## config.mk

```make
export PLATFORM = asap7
export DESIGN_NAME = svutest_req_payload_buffer
export DESIGN_NICKNAME = d
export VERILOG_FILES = /design/src/rtl/svutest_req_payload_buffer.sv
export SDC_FILE = /design/constraint.sdc
export NUM_CORES = 1
export LEC_CHECK = 0
export ABC_AREA = 1
export BUFFER_PORTS_ARGS = -buffer_cell BUFx2_ASAP7_75t_R
export CAP_MARGIN = 20
export CORE_MARGIN = 2.5
export CORE_UTILIZATION = 49
export CORNER = TC
export DETAILED_ROUTE_END_ITERATION = 6
export GPL_TIMING_DRIVEN = 0
export PLACE_DENSITY = 0.75
export SLEW_MARGIN = 20
export SYNTH_ARGS = -nofsm -noshare
export SYNTH_HDL_FRONTEND = slang
export SYNTH_SLANG_ARGS = --single-unit
```

## constraint.sdc

```tcl
# times in ps, capacitances in fF
create_clock -name clk -period 310 [get_ports clk]
set_input_delay 46.5 -clock clk [delete_from_list [all_inputs] [get_ports clk]]
set_output_delay 46.5 -clock clk [all_outputs]
set_load 1 [all_outputs]
```

## src/rtl/svutest_req_payload_buffer.sv

```systemverilog
// ============================================================================
// Module   : svutest_req_payload_buffer
// Brief    : Elastic request FIFO with occupancy and sticky error reporting.
// Revision : 1.0 - initial release
// ============================================================================
`default_nettype none

module svutest_req_payload_buffer #(
    parameter type T_payload      = logic,
    parameter int  DEPTH          = 4,
    parameter int  TIMEOUT_CYCLES = 0
) (
    input  logic                       clk,
    input  logic                       rst,
    input  logic                       in_req,
    input  T_payload                   in_payload,
    output logic                       out_req,
    output T_payload                   out_payload,
    input  logic                       out_rsp,
    output logic [$clog2(DEPTH+1)-1:0] count,
    output logic                       full,
    output logic                       empty,
    output logic                       overflow,
    output logic                       spurious_rsp,
    output logic                       timeout
);

    localparam int PW = $clog2(DEPTH);
    localparam int CW = $clog2(DEPTH+1);
    localparam int WW = (TIMEOUT_CYCLES > 0) ? $clog2(TIMEOUT_CYCLES + 1) : 1;

    localparam logic [PW-1:0] c_ptr_last = PW'(DEPTH - 1);
    localparam logic [CW-1:0] c_depth    = CW'(DEPTH);
    localparam logic [WW-1:0] c_wait_max = '1;
    localparam logic [WW-1:0] c_timeout  = WW'(TIMEOUT_CYCLES);

    T_payload      r_mem [DEPTH];
    logic [PW-1:0] r_wr_ptr;
    logic [PW-1:0] r_rd_ptr;
    logic [CW-1:0] r_count;
    logic [WW-1:0] r_wait;
    logic          r_overflow;
    logic          r_spurious;
    logic          r_timeout;

    logic          w_pop;
    logic          w_push;
    logic          w_full;
    logic          w_empty;
    logic [WW-1:0] w_wait_next;

    assign w_full  = (r_count == c_depth);
    assign w_empty = (r_count == '0);
    assign w_pop   = !w_empty && out_rsp;
    // A pop in the same cycle frees the slot, so a full FIFO still accepts.
    assign w_push  = in_req && (!w_full || w_pop);

    always_comb begin
        w_wait_next = r_wait;
        if (w_empty || w_pop) begin
            w_wait_next = '0;
        end else if (r_wait != c_wait_max) begin
            w_wait_next = r_wait + 1'b1;
        end
    end

    always_ff @(posedge clk) begin
        if (w_push) begin
            r_mem[r_wr_ptr] <= in_payload;
        end
    end

    always_ff @(posedge clk) begin
        if (rst) begin
            r_wr_ptr   <= '0;
            r_rd_ptr   <= '0;
            r_count    <= '0;
            r_wait     <= '0;
            r_overflow <= 1'b0;
            r_spurious <= 1'b0;
            r_timeout  <= 1'b0;
        end else begin
            if (w_push) begin
                r_wr_ptr <= (r_wr_ptr == c_ptr_last) ? '0 : r_wr_ptr + 1'b1;
            end
            if (w_pop) begin
                r_rd_ptr <= (r_rd_ptr == c_ptr_last) ? '0 : r_rd_ptr + 1'b1;
            end
            if (w_push && !w_pop) begin
                r_count <= r_count + 1'b1;
            end else if (w_pop && !w_push) begin
                r_count <= r_count - 1'b1;
            end
            r_wait <= w_wait_next;
            if (in_req && !w_push) begin
                r_overflow <= 1'b1;
            end
            if (out_rsp && w_empty) begin
                r_spurious <= 1'b1;
            end
            if ((TIMEOUT_CYCLES > 0) && (w_wait_next >= c_timeout)) begin
                r_timeout <= 1'b1;
            end
        end
    end

    assign out_req      = !w_empty;
    assign out_payload  = w_empty ? T_payload'('0) : r_mem[r_rd_ptr];
    assign count        = r_count;
    assign full         = w_full;
    assign empty        = w_empty;
    assign overflow     = r_overflow;
    assign spurious_rsp = r_spurious;
    assign timeout      = r_timeout;

endmodule

`default_nettype wire
```

==> results of run 1 <==
area by class of cell:
class	instances	area (um^2)	share of cell area
timing repair buffer	15	1.123	0.08379
sequential	15	4.389	0.3275
tie	1	0.04374	0.003264
multi-input combinational	52	5.686	0.4244
clock buffer	4	0.2916	0.02176
buffer	1	0.07290	0.005441
inverter	18	0.8602	0.06420
tap	32	0.9331	0.06964
final timing paths:
check / cells past startpoint / end / startpoint
worst max-delay path: 10 / count[2] / count[1]
worst min-delay path: 2 / count[0] / rst
worst max register to register: 10 / count[2] / count[1]
worst min register to register: 1 / r_mem[3] / r_mem[3]
Yosys cell counts (all sizes together):
cell type | n | share of area
INV | 18 | 0.078
OR3 | 2 | 0.016
AO21 | 6 | 0.048
DFFHQN | 15 | 0.40
NAND3 | 1 | 0.015
NAND2 | 8 | 0.079
FA | 1 | 0.018
BUF | 1 | 0.0066
NOR2 | 5 | 0.050
OAI21 | 7 | 0.074
AND3 | 5 | 0.040
OA21 | 7 | 0.065
NOR3 | 2 | 0.029
TIELO | 1 | 0.0040
AND2 | 3 | 0.029
AOI21 | 5 | 0.053
per-layer routing:
metal | vias up | part of all wire
M7 | - | 0
M6 | 0 | 0
M5 | 0 | 0.050
M4 | 11 | 0.11
M3 | 28 | 0.48
M2 | 365 | 0.36
M1 | 310 | -
per-stage QoR:
step           instances  hold WS, ps  cell area (um^2)  setup slack [ps]  utilization
2_1_floorplan         87        41.21             11.04            0.9574            -
3_3_place_gp         132        51.21             12.92            -12.06       0.6365
3_5_place_dp         132        52.06             12.92            -16.62       0.6365
4_1_cts              138        16.16             13.40             15.25       0.6602
5_1_grt              138        15.87             13.40             3.584       0.6602
6_report             138        16.06             13.40             17.21       0.6602
worst register-to-register path: stages, from the launching register on:
cell and delay [ps]:
DFFHQNx2 78, NAND2x2 27, NOR2x2 17, AOI21x1 25, NAND2x2 19, INVx1 17, FAx1 18, INVx1 20
OA21x2 29, NOR3x1 17, NOR2x1 15
where the power goes:
group          switching [mW]  leakage, nW  internal (mW)
sequential             0.0206         3.44         0.0890
combinational          0.0612         6.76         0.0550
clock                  0.0178        0.273         0.0131
total                  0.0996         10.5          0.157
logic make-up (layout without fill, tap and decap cells):
kind of cell / count (synthesis) / count (layout) / synth area share
other: 1 / 1 / 0.003963
AND/OR/NAND/NOR: 26 / 26 / 0.2576
adder cells (fa/ha/maj): 1 / 1 / 0.01849
buffers and inverters: 19 / 38 / 0.08454
AO/OA/AOI/OAI: 25 / 25 / 0.2391
flip-flops: 15 / 15 / 0.3963
cell usage in the layout, fill, tap and decap left out, types with 2 or more instances in the layout:
cell	netlist	routed
INVx1	16	16
AOI21x1	5	5
NOR2x1	3	3
AO21x1	6	6
OAI21x1	7	7
OR3x1	2	2
OA21x2	7	7
NOR2x2	2	2
BUFx3	0	2
NAND2x2	3	3
NAND2x1	5	5
BUFx2	1	18
AND2x2	2	2
DFFHQNx1	15	14
NOR3x1	2	2
AND3x1	5	5
repair_timing:
item                       4_1_cts  5_1_grt
setup buffers                    2        0
gates resized for setup          1        0
setup endpoints to repair        1        0
==> flow_metrics.tcl, run 1 <==
set metrics [dict create \
    status "finished clean" \
    h-tree-depth 1 \
    yosysUniqueCellTypes 21 \
    skew_ps 4.324 \
    critPathRequiredTime_ps 342 \
    die_area_um2 94.98 \
    fp-row-count 16 \
    die_y_um 9.746 \
    wl_m3_um 86 \
    pin_count 15 \
    drcViolationCount 0 \
    vias 714 \
    grt_overflow 0 \
    finalSetupTns_ps 0 \
    max_freq_ghz 3.415 \
    total_power_mw 0.2567 \
    netlist_instances 87 \
    hold_viol_final 0 \
    path_class "flip-flop to flip-flop" \
    ys_warn_count 1 \
    crit_path_max_incr_delay_ps 78 \
    relSlewSlack 0.7648 \
    m4_usage 0.01958 \
    worstPathMaxFanout 5 \
    first_global_vias 742 \
    fin_crit_sh 0.9445 \
    numCtsBuffers 3 \
    syn_area_um2 11.04 \
    grt_max_degree 9 \
    cp-end-kind "flip-flop" \
    dr.pass1.iters 2 \
    wl_m2_um 64 \
    top_usage_layer "M3" \
    crit_path_top_delay_cell "DFFHQNx2" \
    core_area_um2 20.30 \
    clock_path_buffers 2 \
    synthToLayoutAreaGrowth_pct 21.40 \
    path_cells "NAND2x2 -> NOR2x2 -> AOI21x1 -> NAND2x2 -> INVx1 -> FAx1 -> INVx1 -> OA21x2 -> NOR3x1 -> NOR2x1" \
    crit_buf_inv 2 \
    nets 113 \
    clkTransAtPathRegs_ps 28 \
    wl_per_cell_um 1.304 \
    cts.hold.buffers_added 0 \
    m2_usage 0.04186 \
    drv_slew 0 \
    vdd_drop_max_mv 6.519 \
    ys_ff_latch 15 \
    cts_sinks 15 \
    diodes 0 \
    drt_iter0_drc 4 \
    wl_um 180 \
    rrSetupSlack_ps 17 \
    post-dp-hpwl_um 156.2 \
    insertion_delay_ps 43 \
    critPathLaunchType "flip-flop" \
    gp_congestion 0.4871 \
    grt_pass1_wl_um 302 \
    drive_gt1_frac 0.3585 \
    cap_viol_max_count 0 \
    avgSynthCellArea_um2 0.1269 \
    m4_length_um 19 \
    synth_nets 93 \
    cts_tree "built" \
    period_needed_ps 292.8 \
    tightest_slew_ps 75.27 \
    grt.total_usage 0.02447 \
    drtAntennaViolNets 0 \
    path_delay_family "simple AND/OR/NAND/NOR gates" \
    fill_cells 118 \
    rsz0062_at_grt "false" \
    finalSetupViolations 0 \
    vias_per_cell 5.174 \
    cp_data_arrival_time_ps 325 \
    start_util 0.5438 \
    die_x_um 9.746 \
    port_buffers 13 \
    hp-class "input port to flip-flop" \
    p_leak_nw 10.47 \
    synth-seq-area-share 0.3963 \
    use_m3 0.04732 \
    powerDensity_mw_per_mm2 19160 \
    cts_root_buf "BUFx2" \
]
No activity file was read; power rests on OpenSTA's default activity.
==> run 2: changes to the inputs <==
ABC_AREA = unset   (was 1)
CORE_UTILIZATION = 50   (was 49)
CTS_CLUSTER_DIAMETER = 30   (was unset)
MAX_ROUTING_LAYER = M5   (was unset)
PLACE_DENSITY = 0.76   (was 0.75)
==> run 2 against run 1 <==
Compared with the run above: synthesized area rose by 8.1%; final cell count up 12%; highest routed layer unchanged; clock-buffer cell count is the same; global-route usage is 0.85 points higher; hold slack improved by 7.5 ps; sequential power shrank 5%; clock power up 38%; die area grew 2.8%.
==> flow_metrics.tcl, run 2 <==
set metrics [dict create \
    r2r-end "count[2]" \
    drv_slew 0 \
    synthToLayoutAreaGrowth_pct 23.97 \
    period_needed_ps 299.8 \
    skew_ps 3.040 \
    powerDensity_mw_per_mm2 19980 \
    nets 127 \
    path_class "flip-flop to flip-flop" \
    grt.total_usage 0.03298 \
    final_cell_mix "INVx1 (17), BUFx2 (17), DFFHQNx1 (13), BUFx3 (7), NAND2x1 (7)" \
    synthAdderAreaFrac 0.01711 \
    drive_gt1_frac 0.4000 \
    wl_per_cell_um 1.292 \
    setup_ws_ps 10.25 \
    cp-end-kind "flip-flop" \
    rsz0062_at_grt "false" \
    cts_tree "built" \
    synthTopCellsByCount "INVx1 (17), DFFHQNx1 (15), NAND2x1 (8)" \
    relSlewSlack 0.8156 \
    pre_cts_slack_ps -9.125 \
    fin_crit_sh 0.9669 \
    port_buffers 12 \
    hp-class "input port to flip-flop" \
    wl_m2_um 87 \
    netlist_instances 99 \
    rrSetupSlack_ps 10 \
    synth_comb_area_leader "simple AND/OR/NAND/NOR gates" \
    hold_viol_final 0 \
    fp-row-count 17 \
    first_global_vias 755 \
    cap_viol_max_count 0 \
    postSynth.asyncResetShare 0 \
    vdd_drop_max_mv 6.699 \
    gp_congestion 0.4962 \
    path_cells "BUFx6f -> OR2x2 -> OA21x2 -> AND2x4 -> FAx1 -> NOR2x1 -> AND2x2 -> OA33x2 -> AOI21x1" \
    h-tree-depth 1 \
    yosysUniqueCellTypes 26 \
    cts_root_buf "BUFx2" \
    synth-seq-area-share 0.3667 \
    cp_data_arrival_time_ps 332 \
    total_power_mw 0.2954 \
    crit_path_top_delay_cell "DFFHQNx1" \
    synth_nets 105 \
    grt_max_degree 11 \
    critPathRequiredTime_ps 342 \
    core_area_um2 22.06 \
    hold_start "rst" \
    m4_length_um 21 \
    start_util 0.5406 \
    max_freq_ghz 3.336 \
    synth_compound_area_frac 0.1553 \
    synth-simple-area-share 0.3032 \
    grt_overflow 0 \
    grt_pass1_wl_um 331 \
    avgSynthCellArea_um2 0.1205 \
    multi_input_area_um2 6.299 \
    hold_ws_ps 23.51 \
    ys_ff_latch 15 \
    dr.pass1.iters 2 \
    cts_sinks 15 \
    reg2reg_depth 9 \
    synth.area.top_cells "DFFHQNx1 (37%), INVx1 (6.2%), NAND2x1 (5.9%)" \
    clkTransAtPathRegs_ps 29 \
    r2r-start "count[2]" \
    status "finished clean" \
    drtAntennaViolNets 0 \
    final_core_util 0.6702 \
    synth_top_area_cell "DFFHQNx1" \
    drt_iter0_drc 26 \
    syn_area_um2 11.93 \
    critPathLaunchType "flip-flop" \
    fill_cells 121 \
    ys_warn_count 1 \
    p_leak_nw 12.58 \
    cts.hold.buffers_added 0 \
    regArea_um2 4.403 \
    wl_m3_um 86 \
    insertion_delay_ps 43 \
    die_area_um2 97.67 \
    worstPathMaxFanout 6 \
    post-dp-hpwl_um 163.4 \
    vias_per_cell 5.227 \
    synth-main-ff-cell "DFFHQNx1" \
    diodes 0 \
    whs_path_depth 3 \
    holdPathEnd "count[1]" \
    clock_path_buffers 2 \
    numCtsBuffers 3 \
    yosysMostFrequentCell "INVx1" \
    crit_path_max_incr_delay_ps 57 \
    wl_um 199 \
    finalSetupViolations 0 \
    vias 805 \
    pin_count 15 \
    drcViolationCount 0 \
    die_y_um 9.883 \
    synth_xor_area_frac 0.04156 \
    yosysTopAreaCellShare 0.3667 \
    tightest_slew_ps 59.01 \
    die_x_um 9.883 \
]
-- run 2: final cells by class --
type	instances	share of cell area
well taps	34	0.06706
tie cells	1	0.002959
flip-flops and latches	15	0.2978
multi-input cells	60	0.4260
clock buffers	4	0.02860
repair buffers	18	0.09467
inverters	18	0.05720
plain buffers	4	0.02564
-- run 2: power breakdown --
part	switching [mW]	internal [mW]
Combinational	0.0719	0.0764
Clock	0.0191	0.0234
Sequential	0.0127	0.0918
-- run 2: repair_timing --
item                       in CTS  in global routing
gates resized for setup         2                  5
pin swaps                       0                  5
setup buffers                   2                  4
setup endpoints to repair       2                  2
-- run 2: per-stage QoR --
stage	TNS [ps]	instance area (um^2)	instances
2_1_floorplan	0	11.93	99
6_report	0	14.78	154
5_1_grt	0	14.78	154
3_5_place_dp	-13.85	13.79	145
3_3_place_gp	-11.70	13.79	145
4_1_cts	0	14.42	151
-- run 2: cell families after synthesis --
logic type	count (synthesis)
XOR/XNOR	3
other	1
AND/OR/NAND/NOR	39
buffers and inverters	23
AO/OA/AOI/OAI	17
adder cells (fa/ha/maj)	1
flip-flops	15
-- run 2: how the worst max path moves through the flow --
stage | end | startpoint | cells past startpoint | slack [ps]
finish | count[2] | count[2] | 9 | 10
global route | count[2] | count[2] | 9 | 2
CTS | count[2] | count[2] | 9 | 5
detailed placement | count[2] | count[0] | 8 | -9
global placement | count[1] | count[1] | 9 | -6
floorplan | count[1] | count[1] | 9 | 5
-- run 2: per-layer routing --
metal  GRT usage  share of wire
M3       0.04603           0.43
M5      0.004957          0.020
M6             -              0
M4       0.01962           0.11
M7             -              0
M2       0.05350           0.44
-- run 2: worst max-delay path: cells and delay by family (launching register included) --
kind	cells	cell delay, ps
simple gates	4	98
buf+inv	1	23
flops	1	57
compound gates	3	77
fa+ha+maj	1	33
==> run 3: changes to the inputs <==
CORE_MARGIN = 1   (was 2.5)
==> run 3 against run 2 <==
Compared with the run above: register-to-register slack about the same; routed wire length decreased by 8.0%; worst setup slack improved by 0.052 ps; clock-buffer cell count unchanged; non-clock buffer count increased by 2; maximum frequency about the same; highest routed layer unchanged.
==> flow_metrics.tcl, run 3 (same netlist as run 2, synthesis figures left out) <==
set metrics [dict create \
    port_buffers 12 \
    period_needed_ps 299.7 \
    cp_data_arrival_time_ps 330 \
    path_cells "AND3x2 -> INVx5 -> NAND2x2 -> AND2x4 -> FAx1 -> NOR2x1 -> AND2x2 -> OA33x2 -> AOI21x1" \
    fin_area_um2 14.83 \
    crit_path_end "count[2]" \
    grt_max_degree 11 \
    wl_m3_um 84 \
    rrSetupSlack_ps 10 \
    cp-end-kind "flip-flop" \
    drtAntennaViolNets 0 \
    finalSetupViolations 0 \
    relSlewSlack 0.8124 \
    dr.pass1.iters 2 \
    r2r-end "count[2]" \
    cap_viol_max_count 0 \
    tightest_slew_ps 60.05 \
    cts_sinks 15 \
    vdd_drop_max_mv 5.526 \
    drt_iter0_drc 14 \
    vias_per_cell 5.423 \
    diodes 0 \
    fp-row-count 17 \
    drcViolationCount 0 \
    reg2reg_depth 9 \
    total_power_mw 0.2870 \
    hold_ws_ps 23.15 \
    m4_length_um 13 \
    critPathLaunchType "flip-flop" \
    grt_pass1_wl_um 315 \
    insertion_delay_ps 44 \
    crit_path_max_incr_delay_ps 74 \
    final_common_cell "BUFx2" \
    powerDensity_mw_per_mm2 19360 \
    final_cell_mix "BUFx2 (18), INVx1 (17), DFFHQNx1 (13), BUFx3 (9), NAND2x1 (7)" \
    synthToLayoutAreaGrowth_pct 24.33 \
    skew_ps 3.988 \
    path_class "flip-flop to flip-flop" \
    clkTransAtPathRegs_ps 28 \
    r2r-start "count[1]" \
    finalNonFillerCells 156 \
    grt.total_usage 0.06519 \
    cts.hold.buffers_added 0 \
    drv_slew 0 \
    critPathLaunch "count[1]" \
    cts_tree "built" \
    die_x_um 6.883 \
    h-tree-depth 1 \
    hold_viol_final 0 \
    highest_layer "M5" \
    nets 129 \
    vias 846 \
    numCtsBuffers 3 \
    grt_overflow 0 \
    first_global_vias 800 \
    gp_congestion 0.5198 \
    post-dp-hpwl_um 138 \
    core_area_um2 22.06 \
    pin_count 15 \
    crit_path_top_delay_cell "DFFHQNx2" \
    worstPathMaxFanout 4 \
    drive_gt1_frac 0.4098 \
    fin_crit_sh 0.9668 \
    clock_path_buffers 2 \
    hp-class "input port to flip-flop" \
    postPlaceCellArea_um2 13.79 \
    start_util 0.5406 \
    die_y_um 6.883 \
    final_core_util 0.6722 \
    max_freq_ghz 3.337 \
    status "finished clean" \
    wl_um 183 \
    cts_root_buf "BUFx2" \
    dp.cells 145 \
    p_leak_nw 12.65 \
    wl_per_cell_um 1.173 \
    critPathRequiredTime_ps 340 \
    wl_m2_um 76 \
    die_area_um2 47.38 \
]
==> run 3: cell types whose count changed in the layout (fill, tap and decap cells not counted), sizes merged <==
cell	before	now
BUF	26	28
==> run 3: what timing repair did <==
item	4_1_cts	5_1_grt
setup buffers	3	5
pin swaps	0	6
setup endpoints to repair	2	1
gates resized for setup	2	5
==> run 3: worst max-delay path, delay by kind of cell, from the launching register on <==
kind                     cells  cell delay, ps
AO/OA/AOI/OAI                2              49
buffers and inverters        1              12
adder cells (fa/ha/maj)      1              34
flip-flops                   1              74
AND/OR/NAND/NOR              5             115
==> run 3: final cells by class <==
class | instances | area [um^2]
clock buffers | 4 | 0.2916
repair buffers | 20 | 1.575
inverters | 18 | 0.8456
flip-flops and latches | 15 | 4.403
multi-input cells | 60 | 6.299
well taps | 34 | 0.9914
tie cells | 1 | 0.04374
plain buffers | 4 | 0.3791
fillers | 125 | 7.232
==> run 3: power by group <==
part	leakage [nW]	switching (mW)	internal, mW
Combinational	8.89	0.0716	0.0790
Clock	0.273	0.0183	0.0131
Sequential	3.48	0.0132	0.0919
Total	12.6	0.103	0.184
==> run 3: worst min-delay path by stage <==
| stage | cells after the start | from | end |
|---|---|---|---|
| 2_1_floorplan | 1 | overflow | overflow |
| 3_3_place_gp | 1 | overflow | overflow |
| 3_5_place_dp | 1 | overflow | overflow |
| 4_1_cts | 3 | rst | count[1] |
| 5_1_grt | 3 | rst | count[1] |
| 6_report | 3 | rst | count[1] |
==> run 3: per-layer routing <==
metal  track usage  up-vias
M1               -      360
M2          0.1104      429
M3         0.08972       46
M4         0.01973       11
M5         0.02715        0
M6               -        0
M7               -        -
==> run 3: stage by stage <==
stage / setup TNS, ps / setup slack [ps]
after floorplan: 0 / 4.986
after global placement: -10.95 / -5.954
after detailed placement: -14.63 / -8.559
after CTS: 0 / 4.251
after global routing: -1.035 / -1.035
final: 0 / 10.30
